## src/rtl/acc_batch_pkg.sv

```systemverilog
// Shared definitions for the batch datapath stages (multiplier batch,
// accumulator batch).
//   batch_state_t : control state encoding shared by the batch FSMs
//   lane_lsb      : LSB position of lane 'lane' in a packed multi-lane bus
//   bus_width     : total width of a packed multi-lane bus
package acc_batch_pkg;

  typedef enum logic [1:0] {
    ST_IDLE  = 2'd0,
    ST_RUN   = 2'd1,
    ST_DRAIN = 2'd2
  } batch_state_t;

  function automatic int unsigned lane_lsb(input int unsigned lane,
                                           input int unsigned width);
    return lane * width;
  endfunction

  function automatic int unsigned bus_width(input int unsigned lanes,
                                            input int unsigned width);
    return lanes * width;
  endfunction

endpackage

```

## src/rtl/acc_lane.sv

```systemverilog
// Single-lane accumulator with clear and load-out.
// Ports:
//   clk, rst  : clock, asynchronous active-low reset
//   clear     : zero the running sum (output register keeps its value)
//   add_en    : add sign-extended din into the running sum
//   last      : with add_en, move acc+din into dout and restart the sum at 0
//   din       : signed input word (DATA_WIDTH)
//   dout      : output register (ACC_WIDTH)
module acc_lane #(
  parameter int unsigned DATA_WIDTH = 16,
  parameter int unsigned ACC_WIDTH  = 32
) (
  input  logic                         clk,
  input  logic                         rst,
  input  logic                         clear,
  input  logic                         add_en,
  input  logic                         last,
  input  logic signed [DATA_WIDTH-1:0] din,
  output logic        [ACC_WIDTH-1:0]  dout
);

  logic [ACC_WIDTH-1:0] acc;
  logic [ACC_WIDTH-1:0] din_ext;
  logic [ACC_WIDTH-1:0] sum;

  // din is signed, so the size cast sign-extends; the add wraps mod 2^ACC_WIDTH.
  assign din_ext = ACC_WIDTH'(din);
  assign sum     = acc + din_ext;

  always_ff @(posedge clk or negedge rst) begin
    if (!rst) begin
      acc  <= '0;
      dout <= '0;
    end else if (clear) begin
      acc <= '0;
    end else if (add_en) begin
      if (last) begin
        dout <= sum;
        acc  <= '0;
      end else begin
        acc <= sum;
      end
    end
  end

endmodule

```

## src/rtl/acc_batch.sv

```systemverilog
// Multi-lane batch accumulator. Sums num_reads_per_iter input groups per
// output group, producing num_iters output groups per configuration.
// Ports:
//   clk, rst            : clock, asynchronous active-low reset
//   configure           : one-cycle pulse, latches num_iters/num_reads_per_iter
//   num_iters           : output groups to produce (0 = stay idle)
//   num_reads_per_iter  : inputs summed per output group (0 treated as 1)
//   data_in/valid_in    : GROUP_SIZE signed lanes in, valid
//   avail_out           : input accepted this cycle when valid_in is high
//   data_out/valid_out  : GROUP_SIZE accumulated lanes out, valid
//   avail_in            : downstream accepts data_out this cycle
// ACC_WIDTH must be at least DATA_WIDTH.
module acc_batch
  import acc_batch_pkg::*;
#(
  parameter int unsigned GROUP_SIZE             = 4,
  parameter int unsigned DATA_WIDTH             = 16,
  parameter int unsigned ACC_WIDTH              = 32,
  parameter int unsigned LOG_MAX_ITERS          = 16,
  parameter int unsigned LOG_MAX_READS_PER_ITER = 16
) (
  input  logic                             clk,
  input  logic                             rst,
  input  logic                             configure,
  input  logic [LOG_MAX_ITERS-1:0]         num_iters,
  input  logic [LOG_MAX_READS_PER_ITER-1:0] num_reads_per_iter,
  input  logic [GROUP_SIZE*DATA_WIDTH-1:0] data_in,
  input  logic                             valid_in,
  output logic                             avail_out,
  output logic [GROUP_SIZE*ACC_WIDTH-1:0]  data_out,
  output logic                             valid_out,
  input  logic                             avail_in
);

  localparam logic [LOG_MAX_ITERS-1:0]          ONE_I = 1;
  localparam logic [LOG_MAX_READS_PER_ITER-1:0] ONE_R = 1;

  batch_state_t                      state;
  logic [LOG_MAX_ITERS-1:0]          iters_q;
  logic [LOG_MAX_ITERS-1:0]          iter_cnt;
  logic [LOG_MAX_READS_PER_ITER-1:0] reads_q;
  logic [LOG_MAX_READS_PER_ITER-1:0] read_cnt;

  logic accept;
  logic out_xfer;
  logic last_read;
  logic last_iter;

  // Accepting while a full output is leaving lets a drain and a load share a cycle.
  assign avail_out = (state == ST_RUN) && !configure && (!valid_out || avail_in);
  assign accept    = valid_in && avail_out;
  assign out_xfer  = valid_out && avail_in;
  assign last_read = (read_cnt == reads_q - ONE_R);
  assign last_iter = (iter_cnt == iters_q - ONE_I);

  always_ff @(posedge clk or negedge rst) begin
    if (!rst) begin
      state     <= ST_IDLE;
      iters_q   <= '0;
      reads_q   <= '0;
      iter_cnt  <= '0;
      read_cnt  <= '0;
      valid_out <= 1'b0;
    end else if (configure) begin
      iters_q   <= num_iters;
      reads_q   <= (num_reads_per_iter == '0) ? ONE_R : num_reads_per_iter;
      iter_cnt  <= '0;
      read_cnt  <= '0;
      valid_out <= 1'b0;
      state     <= (num_iters == '0) ? ST_IDLE : ST_RUN;
    end else begin
      // A load in the same cycle overrides the transfer's clear below.
      if (out_xfer) begin
        valid_out <= 1'b0;
      end
      if (accept) begin
        if (last_read) begin
          read_cnt  <= '0;
          iter_cnt  <= iter_cnt + ONE_I;
          valid_out <= 1'b1;
          if (last_iter) begin
            state <= ST_DRAIN;
          end
        end else begin
          read_cnt <= read_cnt + ONE_R;
        end
      end
      if ((state == ST_DRAIN) && out_xfer) begin
        state <= ST_IDLE;
      end
    end
  end

  for (genvar i = 0; i < GROUP_SIZE; i++) begin : g_lane
    acc_lane #(
      .DATA_WIDTH(DATA_WIDTH),
      .ACC_WIDTH (ACC_WIDTH)
    ) u_lane (
      .clk   (clk),
      .rst   (rst),
      .clear (configure),
      .add_en(accept),
      .last  (last_read),
      .din   (data_in[lane_lsb(i, DATA_WIDTH) +: DATA_WIDTH]),
      .dout  (data_out[lane_lsb(i, ACC_WIDTH) +: ACC_WIDTH])
    );
  end

endmodule

```

## config.mk

```make
export PLATFORM = asap7
export DESIGN_NAME = acc_batch
export DESIGN_NICKNAME = d
export VERILOG_FILES = /design/src/rtl/acc_batch_pkg.sv /design/src/rtl/acc_lane.sv /design/src/rtl/acc_batch.sv
export SDC_FILE = /design/constraint.sdc
export NUM_CORES = 1
export LEC_CHECK = 0
export BUFFER_PORTS_ARGS = -buffer_cell BUFx2_ASAP7_75t_R
export CAP_MARGIN = 5
export CORE_UTILIZATION = 50
export CORNER = BC
export CTS_CLUSTER_DIAMETER = 50
export DETAILED_ROUTE_END_ITERATION = 7
export PLACE_DENSITY = 0.71
export SKIP_CTS_REPAIR_TIMING = 1
export SYNTH_ARGS = -nofsm -noshare
export SYNTH_HDL_FRONTEND = slang
export SYNTH_HIERARCHICAL = 1
export SYNTH_MINIMUM_KEEP_SIZE = 0
export SYNTH_SLANG_ARGS = --single-unit
```

## constraint.sdc

```tcl
# times in ps, capacitances in fF
create_clock -name clk -period 770 [get_ports clk]
set_input_delay 115.5 -clock clk [delete_from_list [all_inputs] [get_ports clk]]
set_output_delay 115.5 -clock clk [all_outputs]
set_load 2 [all_outputs]
```

## asap7_excerpts/config.mk

```make
# From asap7/config.mk (excerpt)
# The design's config.mk overrides what is set with ?=.
export DONT_USE_CELLS          = *x1p*_ASAP7* *xp*_ASAP7*
export DONT_USE_CELLS          += SDF* ICG*
export PLACE_DENSITY ?= 0.60
export MIN_ROUTING_LAYER       ?= M2
export MIN_CLK_ROUTING_LAYER   ?= M4
export MAX_ROUTING_LAYER       ?= M7
```

## asap7_excerpts/tech.lef

```lef
# From asap7/lef/asap7_tech_1x_201209.lef (excerpt)
LAYER M2
  TYPE ROUTING ;
  DIRECTION HORIZONTAL ;
  WIDTH 0.018 ;
  PITCH 0.045 0.036 ;
END M2
LAYER M3
  TYPE ROUTING ;
  DIRECTION VERTICAL ;
  PITCH 0.036 ;
  WIDTH 0.018 ;
END M3
LAYER M4
  TYPE ROUTING ;
  DIRECTION HORIZONTAL ;
  PITCH 0.048 ;
  WIDTH 0.024 ;
END M4
LAYER M5
  TYPE ROUTING ;
  DIRECTION VERTICAL ;
  PITCH 0.048 ;
  WIDTH 0.024 ;
END M5
LAYER M6
  TYPE ROUTING ;
  DIRECTION HORIZONTAL ;
  PITCH 0.064 ;
  WIDTH 0.032 ;
END M6
LAYER M7
  TYPE ROUTING ;
  DIRECTION VERTICAL ;
  PITCH 0.064 ;
  WIDTH 0.032 ;
  TYPE ROUTING ;
  DIRECTION VERTICAL ;
END M7
# From asap7/lef/asap7sc7p5t_28_R_1x_220121a.lef (excerpt)
SITE asap7sc7p5t
  CLASS CORE ;
  SIZE 0.054 BY 0.270 ;
END asap7sc7p5t
```

## asap7_excerpts/setRC.tcl

```tcl
# From asap7/setRC.tcl (excerpt)
# Resistance in kohm and capacitance in fF, per um of wire. Final timing uses extracted values instead.
set_layer_rc -layer M2 -resistance 4.62311E-02 -capacitance 1.84542E-01
set_layer_rc -layer M3 -resistance 3.63251E-02 -capacitance 1.53955E-01
set_layer_rc -layer M4 -resistance 2.03083E-02 -capacitance 1.89434E-01
set_layer_rc -layer M5 -resistance 1.93005E-02 -capacitance 1.71593E-01
set_layer_rc -layer M6 -resistance 1.18619E-02 -capacitance 1.76146E-01
set_layer_rc -layer M7 -resistance 1.25311E-02 -capacitance 1.47030E-01
set_wire_rc -signal -resistance 3.23151E-02 -capacitance 1.73323E-01
set_wire_rc -clock -resistance 5.13971E-02 -capacitance 1.44549E-01
```

## asap7_excerpts/cells.lib

```liberty
/* Excerpt of the cell library that the flow read, with its values unchanged. It holds, for a
   selection of cell families, the type with the most total area after synthesis (run 1). Some cells
   of the worst setup path after layout (run 1) are included. Some of that path's arcs have their
   delay table, in full. Units and nominal conditions, the same in each file, are given once.
   Everything else is left out. */
/* asap7/lib/NLDM/asap7sc7p5t_AO_RVT_FF_nldm_211120.lib.gz */
library (asap7sc7p5t_AO_RVT_FF_nldm_211120) {
  delay_model : table_lookup;
  capacitive_load_unit (1,ff);
  leakage_power_unit : "1pW";
  time_unit : "1ps";
  voltage_unit : "1V";
  nom_temperature : 0;
  nom_voltage : 0.77;
  operating_conditions (PVT_0P77V_0C) {
    process : 1;
    temperature : 0;
    voltage : 0.77;
  }
  cell (AO21x1_ASAP7_75t_R) {
    area : 0.08748;
    leakage_power () {
      value : 82.0151;
    }
    pin (Y) {
      direction : output;
      function : "(A1 * A2) + (B)";
    }
    pin (A1) {
      direction : input;
      capacitance : 0.620008;
    }
    pin (A2) {
      direction : input;
      capacitance : 0.634173;
    }
    pin (B) {
      direction : input;
      capacitance : 0.634463;
    }
  }
}
/* asap7/lib/NLDM/asap7sc7p5t_INVBUF_RVT_FF_nldm_220122.lib.gz */
library (asap7sc7p5t_INVBUF_RVT_FF_nldm_211120) {
  lu_table_template (delay_template_7x7_x1) {
    variable_1 : input_net_transition;
    variable_2 : total_output_net_capacitance;
  }
  cell (BUFx2_ASAP7_75t_R) {
    area : 0.0729;
    pin (Y) {
      direction : output;
      function : "A";
      timing () {
        related_pin : "A";
        timing_sense : positive_unate;
        timing_type : combinational;
        cell_rise (delay_template_7x7_x1) {
          index_1 ("5, 10, 20, 40, 80, 160, 320");
          index_2 ("1.44, 2.88, 5.76, 11.52, 23.04, 46.08, 92.16");
          values ( \
            "12.833, 15.1458, 19.2469, 27.0069, 42.2618, 72.6543, 133.354", \
            "14.375, 16.6819, 20.7855, 28.5441, 43.7948, 74.1835, 134.892", \
            "17.1077, 19.4002, 23.4934, 31.2509, 46.5124, 76.8973, 137.61", \
            "20.8177, 23.184, 27.2907, 35.1222, 50.3904, 80.7705, 141.482", \
            "25.6039, 28.1015, 32.3042, 40.0777, 55.4388, 85.8452, 146.558", \
            "31.6728, 34.398, 38.8072, 46.5747, 61.8341, 92.0182, 152.527", \
            "38.4882, 41.6179, 46.4592, 54.3858, 69.8277, 100.137, 160.306" \
          );
        }
      }
    }
    pin (A) {
      direction : input;
      capacitance : 0.577042;
    }
  }
  cell (INVx1_ASAP7_75t_R) {
    area : 0.04374;
    pin (Y) {
      direction : output;
      function : "!A";
      timing () {
        related_pin : "A";
        timing_sense : negative_unate;
        timing_type : combinational;
        cell_fall (delay_template_7x7_x1) {
          index_1 ("5, 10, 20, 40, 80, 160, 320");
          index_2 ("0.72, 1.44, 2.88, 5.76, 11.52, 23.04, 46.08");
          values ( \
            "4.69356, 6.37879, 9.72935, 16.3992, 29.7051, 56.2699, 109.458", \
            "5.91043, 7.93671, 11.3697, 17.9746, 31.2557, 57.8164, 110.967", \
            "7.4414, 10.1602, 14.3589, 21.2492, 34.4354, 61.0358, 114.182", \
            "9.35102, 13.0167, 18.6943, 27.2499, 40.9069, 67.4718, 120.526", \
            "11.6061, 16.525, 24.021, 35.6269, 53.035, 80.1167, 133.667", \
            "14.0438, 20.6049, 30.6629, 45.8437, 69.4384, 104.651, 159.314", \
            "15.9662, 24.7547, 38.2493, 58.9832, 90.5531, 137.12, 207.424" \
          );
        }
      }
    }
    pin (A) {
      direction : input;
      capacitance : 0.683716;
    }
  }
}
/* asap7/lib/NLDM/asap7sc7p5t_SIMPLE_RVT_FF_nldm_211120.lib.gz */
library (asap7sc7p5t_SIMPLE_RVT_FF_nldm_250407) {
  lu_table_template (delay_template_7x7) {
    variable_1 : input_net_transition;
    variable_2 : total_output_net_capacitance;
  }
  cell (NAND2x1_ASAP7_75t_R) {
    area : 0.08748;
    pin (Y) {
      direction : output;
      function : "(!A) + (!B)";
      timing () {
        related_pin : "B";
        timing_sense : negative_unate;
        timing_type : combinational;
        cell_rise (delay_template_7x7) {
          index_1 ("5, 10, 20, 40, 80, 160, 320");
          index_2 ("0.72, 1.44, 2.88, 5.76, 11.52, 23.04, 46.08");
          values ( \
            "6.22961, 8.31209, 12.2772, 19.9626, 35.14, 65.3641, 125.764", \
            "7.80387, 9.91639, 13.8902, 21.6295, 36.8554, 67.1283, 127.512", \
            "10.0462, 12.84, 17.2648, 25.0184, 40.2995, 70.6058, 131.058", \
            "13.3297, 16.99, 22.7989, 31.8865, 47.2529, 77.6117, 138.115", \
            "18.2496, 23.0692, 30.6842, 42.7136, 61.0688, 91.7357, 152.261", \
            "25.8527, 32.0535, 42.1948, 58.0262, 82.2779, 119.461, 180.477", \
            "38.1517, 46.3585, 59.5284, 80.5217, 112.785, 161.697, 236.168" \
          );
        }
      }
    }
    pin (A) {
      direction : input;
      capacitance : 1.07898;
    }
    pin (B) {
      direction : input;
      capacitance : 1.08055;
    }
  }
  cell (XNOR2x2_ASAP7_75t_R) {
    area : 0.16038;
    cell_leakage_power : 154.365;
    leakage_power () {
      value : 154.365;
    }
    pin (Y) {
      direction : output;
      function : "(A * B) + (!A * !B)";
    }
    pin (A) {
      direction : input;
      capacitance : 1.08224;
    }
    pin (B) {
      direction : input;
      capacitance : 1.01434;
    }
  }
}
/* asap7/lib/NLDM/asap7sc7p5t_SEQ_RVT_FF_nldm_220123.lib */
library (asap7sc7p5t_SEQ_RVT_FF_nldm_220123) {
  cell (DFFASRHQNx1_ASAP7_75t_R) {
    area : 0.37908;
    leakage_power () {
      value : 190.671;
    }
    pin (QN) {
      direction : output;
      function : "IQN";
    }
    pin (CLK) {
      direction : input;
      capacitance : 0.503152;
    }
    pin (D) {
      direction : input;
      capacitance : 0.623429;
    }
    pin (RESETN) {
      direction : input;
      capacitance : 0.802909;
    }
    pin (SETN) {
      direction : input;
      capacitance : 1.16446;
    }
    ff (IQN,IQNN) {
      clear : "!SETN";
      clocked_on : "CLK";
      next_state : "!D";
      preset : "!RESETN";
    }
  }
}
```

# Cells and area after synthesis (run 1), for the excerpt's cell types
# synth_cells_by_type
cell,n,total_area_um2
DFFASRHQNx1,323,122.443
XNOR2x2,177,28.387
AO21x1,291,25.457
INVx1,383,16.752
NAND2x1,141,12.335
BUFx2,143,10.425
types not in the excerpt (51),1745,195.926
total,3203,411.725

# Slew, load and delay along the final worst setup path (run 1)
# Loads are pin plus wire capacitance. Wire resistance can move a delay away from a plain table lookup.
# layout_path_start
kind,input-to-reg
port_arrival_ps,115.5
# layout_path_arcs
cell,arc,edges,wire_delay_in_ps,input_slew_ps,output_load_fF,arc_delay_ps
BUFx2,A to Y,rise to rise,0.2,0.6,24.52,37.0
NOR2x1,B to Y,rise to fall,12.6,91.0,1.41,19.2
OA211x2,B to Y,fall to fall,0.1,23.7,3.31,35.0
NAND2x1,B to Y,fall to rise,0.5,16.3,10.11,34.7
INVx1,A to Y,rise to fall,1.3,67.6,20.47,68.2
INVx1,A to Y,fall to rise,4.1,116.2,4.14,39.5
OR3x1,C to Y,rise to rise,0.2,51.9,26.12,81.4
OR3x1,C to Y,rise to rise,7.0,169.7,0.75,26.3
INVx1,A to Y,rise to fall,0.1,10.2,1.89,9.0
OA211x2,C to Y,fall to fall,0.1,11.9,1.32,29.0
AOI21x1,B to Y,fall to rise,0.1,10.8,0.80,9.4
AND3x1,B to Y,rise to rise,0.1,12.0,0.68,18.0
# layout_path_end
arrival_ps,548.7
t_required_ps,823.6
path_slack_ps,275.0

==> results of run 1 <==
area by class of cell:
class                           count  area, um^2  share of cell area (%)
Tie cell                          323        14.1                    3.20
Multi-Input combinational cell   2285         254                    57.4
Timing Repair Buffer              244        18.2                    4.12
Tap cell                          263        7.67                    1.74
Sequential cell                   323         122                    27.7
Inverter                          390        17.3                    3.92
Clock buffer                       32        7.98                    1.81
Clock inverter                      4       0.306                  0.0693
power by group through the flow:
stage	Clock, mW	Combinational (mW)	Sequential (mW)
after floorplan	0	0.765	0.504
after global placement	0	0.799	0.551
after detailed placement	0	0.802	0.551
after CTS	0.534	0.804	0.542
after global routing	0.555	0.839	0.546
final	0.526	0.808	0.542
worst max-delay path, cell delays in order:
cell	delay, ps
BUFx2	37
NOR2x1	19
OA211x2	35
NAND2x1	35
INVx1	68
INVx1	40
OR3x1	81
OR3x1	26
INVx1	9
OA211x2	29
AOI21x1	9
AND3x1	18
registers in the layout, indices dropped and copies added (netlist names):
name / cells
valid_out: 1
g_lane.u_lane/dout: 128
iters_q: 16
reads_q: 16
state: 2
iter_cnt: 16
g_lane.u_lane/acc: 128
read_cnt: 16
cell usage in the layout (no fill, tap or decap), types with 104 or more instances in the layout:
cell type / instances
INVx1: 383
DFFASRHQNx1: 323
TIEHIx1: 323
AO21x1: 291
AND2x2: 262
BUFx2: 232
XNOR2x2: 177
AND3x1: 161
NOR2x1: 142
NAND2x1: 141
OA21x2: 104
OA211x2: 104
worst min path at each step:
stage / endpoint / cells after the start
2_1_floorplan: g_lane[3].u_lane/acc[1] / 1
3_3_place_gp: g_lane[2].u_lane/acc[1] / 1
3_5_place_dp: g_lane[1].u_lane/acc[13] / 1
4_1_cts: g_lane[0].u_lane/acc[1] / 1
5_1_grt: g_lane[1].u_lane/acc[1] / 1
6_report: g_lane[1].u_lane/acc[13] / 1
routing by layer:
metal	GRT usage [%]	up-vias	share of wire [%]
M2	28.0	17500	39
M3	22.7	1790	49
M4	1.95	188	9.7
M6	0	0	0
M7	0	-	0
M5	1.81	0	2.5
M1	-	11700	-
per-stage QoR:
stage               instance area (um^2)  util (%)
floorplan                            426         -
global route                         442      54.4
finish                               442      54.4
global placement                     433      53.4
detailed placement                   433      53.4
CTS                                  442      54.4
cells by family (layout without fill, tap and decap cells):
logic type / Yosys count / after routing / share of synthesized area, %
and+or+nand+nor: 1114 / 1114 / 25.6
AOI/OAI and AO/OA: 906 / 906 / 25.8
buffers and inverters: 590 / 670 / 8.63
DFF: 323 / 323 / 29.7
xor gates and xnor gates: 239 / 239 / 9.34
adders and majority gates: 26 / 26 / 0.899
other: 5 / 323 / 0.0531
==> out/results.tsv, run 1 <==
metric	value	unit
p_clk_share	28.0	%
r2r_cells	10	
dieWidth	30.7	um
start_util	50.7	%
grt_pass1_vias	27300	
setup_viol	0	
maxCapViolations	0	
vias	31100	
cts-root-buf	BUFx8	
htree_levels	1	
yosysMostFrequentCell	INVx1	
crit_required	824	ps
fin_tns_setup	0	ps
power_leakage	262	nW
drtAntennaViolNets	0	
synth_commonest_cells	INVx1, DFFASRHQNx1, AO21x1, AND2x2, XNOR2x2	
portBuffers	230	
cp_max_fo	25	
p_int	1.14	mW
r2r-end	g_lane[3].u_lane/dout[25]	
min_period_over_period	64.3	%
ys.flop_type	DFFASRHQNx1	
drtIter0Drc	808	
fin_ws	275	ps
post-place-ws	211	ps
hp-start	g_lane[1].u_lane/acc[13]	
drc_errors	0	
clkSinkCount	323	
rsz0062_at_grt	no	
tightestPinTransition	285	ps
vias_per_cell	8.05	
ys_seq_area_share	29.7	%
grt_first_pass_wirelength	14000	um
hold_viol_final	0	
slew_headroom	10.9	%
power_frac_seq	28.9	%
dp.cells	3828	
nFillCells	4468	
cts_max_path_buffers	3	
drt_pre_antenna_iters	5	
power_frac_comb	43.1	%
final-instance-count-excl-fill	3864	
ir_drop	1.98	mV
die_y	30.7	um
clk_latency	75	ps
fin_skew	9.02	ps
dpl.hpwl	6540	um
core_area	811	um^2
synthTopCellsByArea	DFFASRHQNx1, XNOR2x2, AO21x1	
place_congestion	0.592	
grt_overflow_total	0	
syn_area	412	um^2
yosysUniqueCellTypes	57	
synth_top_area_share	29.7	%
cts_tree	built	
yosys_register_bits	323	
r2r_start	reads_q[4]	
drv_slew	0	
io-pin-count	231	
layout.nets	3693	
synthArstFlopShare	100	%
ys_warn_count	36	
end_kind	register	
p_sw	733	uW
status	finished clean	
syn_avg_cell_area	0.129	um^2
reg2reg_setup_slack	301	ps
crit_type	in2reg	
wl_m4	874	um
max_freq	2020	MHz
crit_end	g_lane[3].u_lane/dout[21]	
powerDensity	4250	mW/mm^2
hold_class	reg2reg	
synth_top_area_cell	DFFASRHQNx1	
fp.dieArea	942	um^2
row_count	105	
startpoint	configure	
avgRoutedWirePerCell	2.32	um
wirelength	8980	um
numCtsBuffers	21	
drive_gt1_share	31.4	%
critPathLaunchType	input port	
grt_max_degree	131	
n_antenna_cell	0	
areaGrowthSynthToFinish	7.25	%
wl_m2	3510	um
dr_wl_m3	4370	um
cp.arrival	549	ps
total_power	1.88	mW
hold_slack	43.2	ps
period_minus_slack	495	ps
cts.clk_slew.worst_paths	18	ps
syn-instance-count	3203	
power_switching_share	39.0	%
grt_use_total	11.2	%
Power figures use the tool's default switching activity.
==> run 2: changes to the inputs <==
ABC_AREA = 1   (was unset)
PLACE_DENSITY = 0.73   (was 0.71)
clock period = 400 ps   (was 770 ps; I/O delays follow)
==> run 2 against run 1 <==
Against the previous run: utilization increased by 0.84 points; area after synthesis increased by 12%; first-iteration DRC count decreased by 27%; synthesized cell count increased by 17%; clock-buffer cell count decreased by 4; register-to-register slack got worse by 280 ps; critical path depth unchanged; non-clock buffer count increased by 64; routed wire length increased by 7.2%; sequential share of layout area decreased by 3.6 points; global-route usage decreased by 0.24 points.
==> out/results.tsv, run 2 <==
metric	value	unit	change
clkSinkCount	323		unchanged
yosysUniqueCellTypes	39		-32%
startpoint	reads_q[3]		
ys_seq_area_share	26.5	%	-3.2 points
r2r_start	reads_q[3]		
setup_viol	0		unchanged
grt_max_degree	67		-49%
clk_latency	76	ps	about the same
synthArstFlopShare	100	%	unchanged
maxCapViolations	0		unchanged
ys_warn_count	36		unchanged
yosys_register_bits	323		unchanged
grt_pass1_vias	29000		+6.2%
p_sw	1.34	mW	+83%
power_frac_comb	39.6	%	-3.5 points
crit_type	reg2reg		
powerDensity	6360	mW/mm^2	+50%
yosysMostFrequentCell	INVx1		
start_util	50.3	%	-0.45 points
rsz0062_at_grt	no		
hold_slack	6.31	ps	-36.9 ps
crit_required	455	ps	-369 ps
max_freq	2630	MHz	
dpl.hpwl	7900	um	+21%
layout_common_cells	INVx1, NOR2x1, NAND2x1		
min_period_over_period	95.1	%	
portBuffers	230		unchanged
row_count	112		+6.7%
drtIter0Drc	586		-27%
core_area	918	um^2	+13%
final_common_cell	INVx1		
vias_per_cell	6.88		-15%
reg.largest.list	g_lane.u_lane/acc: 128 flops, g_lane.u_lane/dout: 128 flops		
dieWidth	32.4	um	+5.5%
power_switching_share	41.6	%	+2.6 points
total_power	3.23	mW	+72%
critPathLaunchType	register		
power_leakage	296	nW	+13%
drt_pre_antenna_iters	4		-1
areaGrowthSynthToFinish	9.88	%	
final-instance-count-excl-fill	4588		+19%
ir_drop	3.78	mV	+90%
htree_levels	1		unchanged
status	finished clean		
end_kind	register		
final_util	55.3	%	+0.84 points
drc_errors	0		unchanged
cts_tree	built		
power_frac_seq	28.5	%	-0.4 points
drive_gt1_share	22.0	%	-9.3 points
fin_tns_setup	0	ps	unchanged
p_int	1.88	mW	+65%
cts-root-buf	BUFx8		
nFillCells	5019		+12%
hp-start	configure		
dr_wl_m3	4750	um	+8.7%
layout.nets	4399		+19%
tightestPinTransition	182	ps	-103 ps
vias	31600		+1.4%
drv_slew	0		unchanged
avgRoutedWirePerCell	2.10	um	-9.7%
syn-instance-count	3739		+17%
multi_input_area	301	um^2	+19%
fp.dieArea	0.00105	mm^2	+11%
drtAntennaViolNets	0		unchanged
wirelength	9620	um	+7.2%
syn_avg_cell_area	0.123	um^2	-4.0%
hold_viol_final	0		unchanged
synth_commonest_cells	INVx1, NOR2x1, NAND2x1, OAI21x1, AOI21x1		
ys.flop_type	DFFASRHQNx1		
die_y	32.4	um	+5.5%
p_clk_share	31.8	%	+3.8 points
syn_area	462	um^2	+12%
dp.cells	4516		+18%
grt_overflow_total	0		unchanged
n_antenna_cell	0		unchanged
grt_use_total	10.9	%	-0.24 points
period_minus_slack	380	ps	
hold_class	in2reg		
place_congestion	0.601		+1.5%
cts.clk_slew.worst_paths	16	ps	-2 ps
synthTopCellsByArea	DFFASRHQNx1, OAI21x1, NOR2x1		
seqCellArea	122	um^2	unchanged
fin_skew	10.4	ps	+1.42 ps
synth_top_area_cell	DFFASRHQNx1		
numCtsBuffers	21		unchanged
wl_m2	3780	um	+7.5%
cts_max_path_buffers	3		unchanged
cp.arrival	435	ps	-113 ps
wl_m4	802	um	-8.2%
synth_top_area_share	26.5	%	-3.2 points
grt_first_pass_wirelength	15000	um	+7.1%
cp_max_fo	23		-8.0%
io-pin-count	231		unchanged
slew_headroom	43.2	%	+32 points
-- run 2: path summary, 6_finish.rpt --
| path | cells past startpoint | to | slack [ps] |
|---|---|---|---|
| max | 12 | g_lane[2].u_lane/dout[18] | 20 |
| min | 4 | state[0] | 6 |
| min reg2reg | 1 | state[1] | 42 |
| max reg2reg | 12 | g_lane[2].u_lane/dout[18] | 20 |
| max in group asynchronous | 4 | g_lane[0].u_lane/dout[5] | 269 |
| min in group asynchronous | 3 | g_lane[2].u_lane/dout[14] | 16 |
-- run 2: cell families after synthesis --
kind of cell / share of synthesized area, %
other: 0.0474
AO/OA/AOI/OAI: 23.7
XOR/XNOR: 12.9
AND/OR/NAND/NOR: 28.4
buffers and inverters: 8.24
flip-flops: 26.5
adder cells (fa/ha/maj): 0.177
-- run 2: worst max-delay path, stage by stage, from the launching register on --
cell	delay [ps]
DFFASRHQNx1	63
NAND2x2	26
NOR2x2	26
NAND3x2	27
NOR3x1	14
OAI21x1	15
NAND2x2	14
INVx1	18
AND3x2	38
AND3x2	32
BUFx3	32
NOR2x1	19
AOI21x1	12
-- run 2: per-layer routing --
layer	up-vias	track usage, %
M1	12500	-
M2	17500	26.7
M3	1357	22.5
M4	193	2.12
M5	2	1.91
M6	0	0
M7	-	0
-- run 2: final cells by class --
class	instances	area share, %
sequential	323	24.1
clock inverter	8	0.239
inverter	642	5.62
timing repair buffer	308	4.76
clock buffer	28	1.49
tap	281	1.62
tie	323	2.79
multi-input combinational	2675	59.3
-- run 2: power by group through the flow --
stage | sequential [mW] | combinational (mW) | clock [mW]
floorplan | 0.923 | 1.12 | 0
global placement | 0.939 | 1.26 | 0
detailed placement | 0.939 | 1.27 | 0
CTS | 0.920 | 1.27 | 1.05
global route | 0.923 | 1.33 | 1.08
finish | 0.920 | 1.28 | 1.03
-- run 2: stage by stage --
step / instance area [um^2] / setup WS [ps]
final: 507 / 19.5
after global routing: 507 / 9.75
after CTS: 505 / 8.86
after detailed placement: 496 / 16.2
after global placement: 496 / 21.2
after floorplan: 475 / 38.2
==> run 3: changes to the inputs <==
ABC_AREA = unset   (was 1)
PLACE_DENSITY = 0.74   (was 0.73)
==> run 3 against run 2 <==
Against the previous run: clock-buffer cell count fell by 6; clock skew shrank 1.4 ps; clock power is essentially flat; sequential power is 13% higher; sequential cell count stayed put; routed wire length shrank 5.4%; first-iteration DRC count up 45%; non-clock buffer count up 8; maximum frequency fell by 2.2%; global-route usage rose by 0.36 points.
==> out/results.tsv, run 3 (synthesis results as in run 1) <==
metric	value	unit	change
crit_required	454	ps	about the same
grt_first_pass_wirelength	14100	um	-5.8%
die_y	30.7	um	-5.2%
cts-root-buf	BUFx8		
r2r_start	reads_q[9]		
dpl.hpwl	6830	um	-13%
cts.clk_slew.worst_paths	16	ps	about the same
drtAntennaViolNets	0		unchanged
layout_common_cells	INVx1, DFFASRHQNx1, TIEHIx1		
final_area	449	um^2	-11%
avgRoutedWirePerCell	2.31	um	+10%
fin_skew	9.09	ps	-1.36 ps
start_util	50.7	%	+0.45 points
htree_levels	1		unchanged
drt_pre_antenna_iters	4		unchanged
r2r-end	g_lane[1].u_lane/dout[3]		
grt_overflow_total	0		unchanged
final-instance-count-excl-fill	3936		-14%
final_common_cell	INVx1		
total_power	3.61	mW	+12%
numCtsBuffers	20		-4.8%
drc_errors	0		unchanged
end_kind	register		
fp.dieArea	942	um^2	-10%
drive_gt1_share	32.7	%	+11 points
ir_drop	4.59	mV	+21%
row_count	105		-6.3%
cts_tree	built		
r2r_cells	10		-2
crit_type	reg2reg		
grt_use_total	11.3	%	+0.36 points
slew_headroom	54.2	%	+11 points
fin_tns_setup	0	ps	unchanged
portBuffers	230		unchanged
tightestPinTransition	146	ps	-35.5 ps
cp.arrival	443	ps	+8 ps
drv_slew	0		unchanged
reg.largest.list	g_lane.u_lane/acc: 128 flops, g_lane.u_lane/dout: 128 flops		
cp_max_fo	39		+70%
place_congestion	0.602		+0.25%
min_period_over_period	97.3	%	+2.2 points
vias_per_cell	7.96		+16%
cts_max_path_buffers	3		unchanged
post-place-ws	19.2	ps	+3.06 ps
final_util	55.3	%	+0.070 points
hold_class	in2async		
hold_viol_final	0		unchanged
hold_slack	2.48	ps	-3.83 ps
dp.cells	3876		-14%
grt_max_degree	72		+7.5%
maxCapViolations	0		unchanged
critPathLaunchType	register		
core_area	811	um^2	-12%
powerDensity	8040	mW/mm^2	+26%
reg2reg_setup_slack	11	ps	-9 ps
fin_ws	10.9	ps	-8.67 ps
layout.nets	3764		-14%
dieWidth	30.7	um	-5.2%
period_minus_slack	389	ps	+8.67 ps
status	finished clean		
clk_latency	72	ps	-4 ps
max_freq	2570	MHz	-2.2%
setup_viol	0		unchanged
wirelength	9100	um	-5.4%
power_leakage	268	nW	-9.6%
grt_pass1_vias	27400		-5.5%
rsz0062_at_grt	no		
n_antenna_cell	0		unchanged
io-pin-count	231		unchanged
clkSinkCount	323		unchanged
placed_area	438	um^2	-12%
vias	31300		-0.80%
areaGrowthSynthToFinish	9.04	%	
drtIter0Drc	852		+45%
==> run 3: cell types whose count changed in the layout (fill, tap and decap cells not counted), sizes merged, moves of 152 or more <==
cell | before | now
AND2 | 19 | 263
AO21 | 143 | 295
AOI21 | 340 | 63
INV | 648 | 398
NAND2 | 549 | 141
NOR2 | 574 | 143
OAI21 | 394 | 87
XOR2 | 243 | 54
==> run 3: worst max-delay path by stage <==
stage                                      endpoint  startpoint  cells past startpoint  slack, ps
after floorplan           g_lane[0].u_lane/dout[25]  reads_q[2]                     13         13
after global placement    g_lane[2].u_lane/dout[21]  reads_q[9]                     12         20
after detailed placement   g_lane[2].u_lane/dout[3]  reads_q[9]                     10         19
after CTS                  g_lane[2].u_lane/dout[3]  reads_q[3]                     10         15
after global routing       g_lane[2].u_lane/dout[3]  reads_q[4]                     10          1
final                      g_lane[1].u_lane/dout[3]  reads_q[9]                     10         11
==> run 3: area by class of cell <==
cell class,instances,area [um^2]
Clock inverter,14,2.73
Tie cell,323,14.1
Fill cell,4419,362
Tap cell,263,7.67
Clock buffer,22,6.53
Sequential cell,323,122
Inverter,390,17.3
Timing Repair Buffer,316,24.6
Multi-Input combinational cell,2285,254
==> run 3: power by group <==
| group | switching (mW) | internal, mW | leakage (nW) | total, mW |
|---|---|---|---|---|
| registers | 0.163 | 0.873 | 34.0 | 1.04 |
| logic | 0.796 | 0.778 | 226 | 1.57 |
| clock network | 0.507 | 0.492 | 7.74 | 0.999 |
| total | 1.47 | 2.14 | 268 | 3.61 |
==> run 3: worst max-delay path: stages (launching register included) <==
cell	delay (ps)
DFFASRHQNx1	54
AND4x1	38
AND4x1	31
XOR2x2	30
AND3x1	23
AND5x2	51
INVx1	15
OR3x4	41
BUFx6f	23
NAND2x1	19
OA21x2	18
==> run 3: metal layers <==
layer  vias up  wire length, um  global-route usage, %  part of all wire (%)
M7           -                0                      0                     0
M6           0                0                      0                     0
M5           2              174                   1.38                   1.9
M4         172              945                   2.22                    10
M3        1786             4510                   23.3                    50
M2       17500             3470                   28.1                    38
M1       11800                -                      -                     -
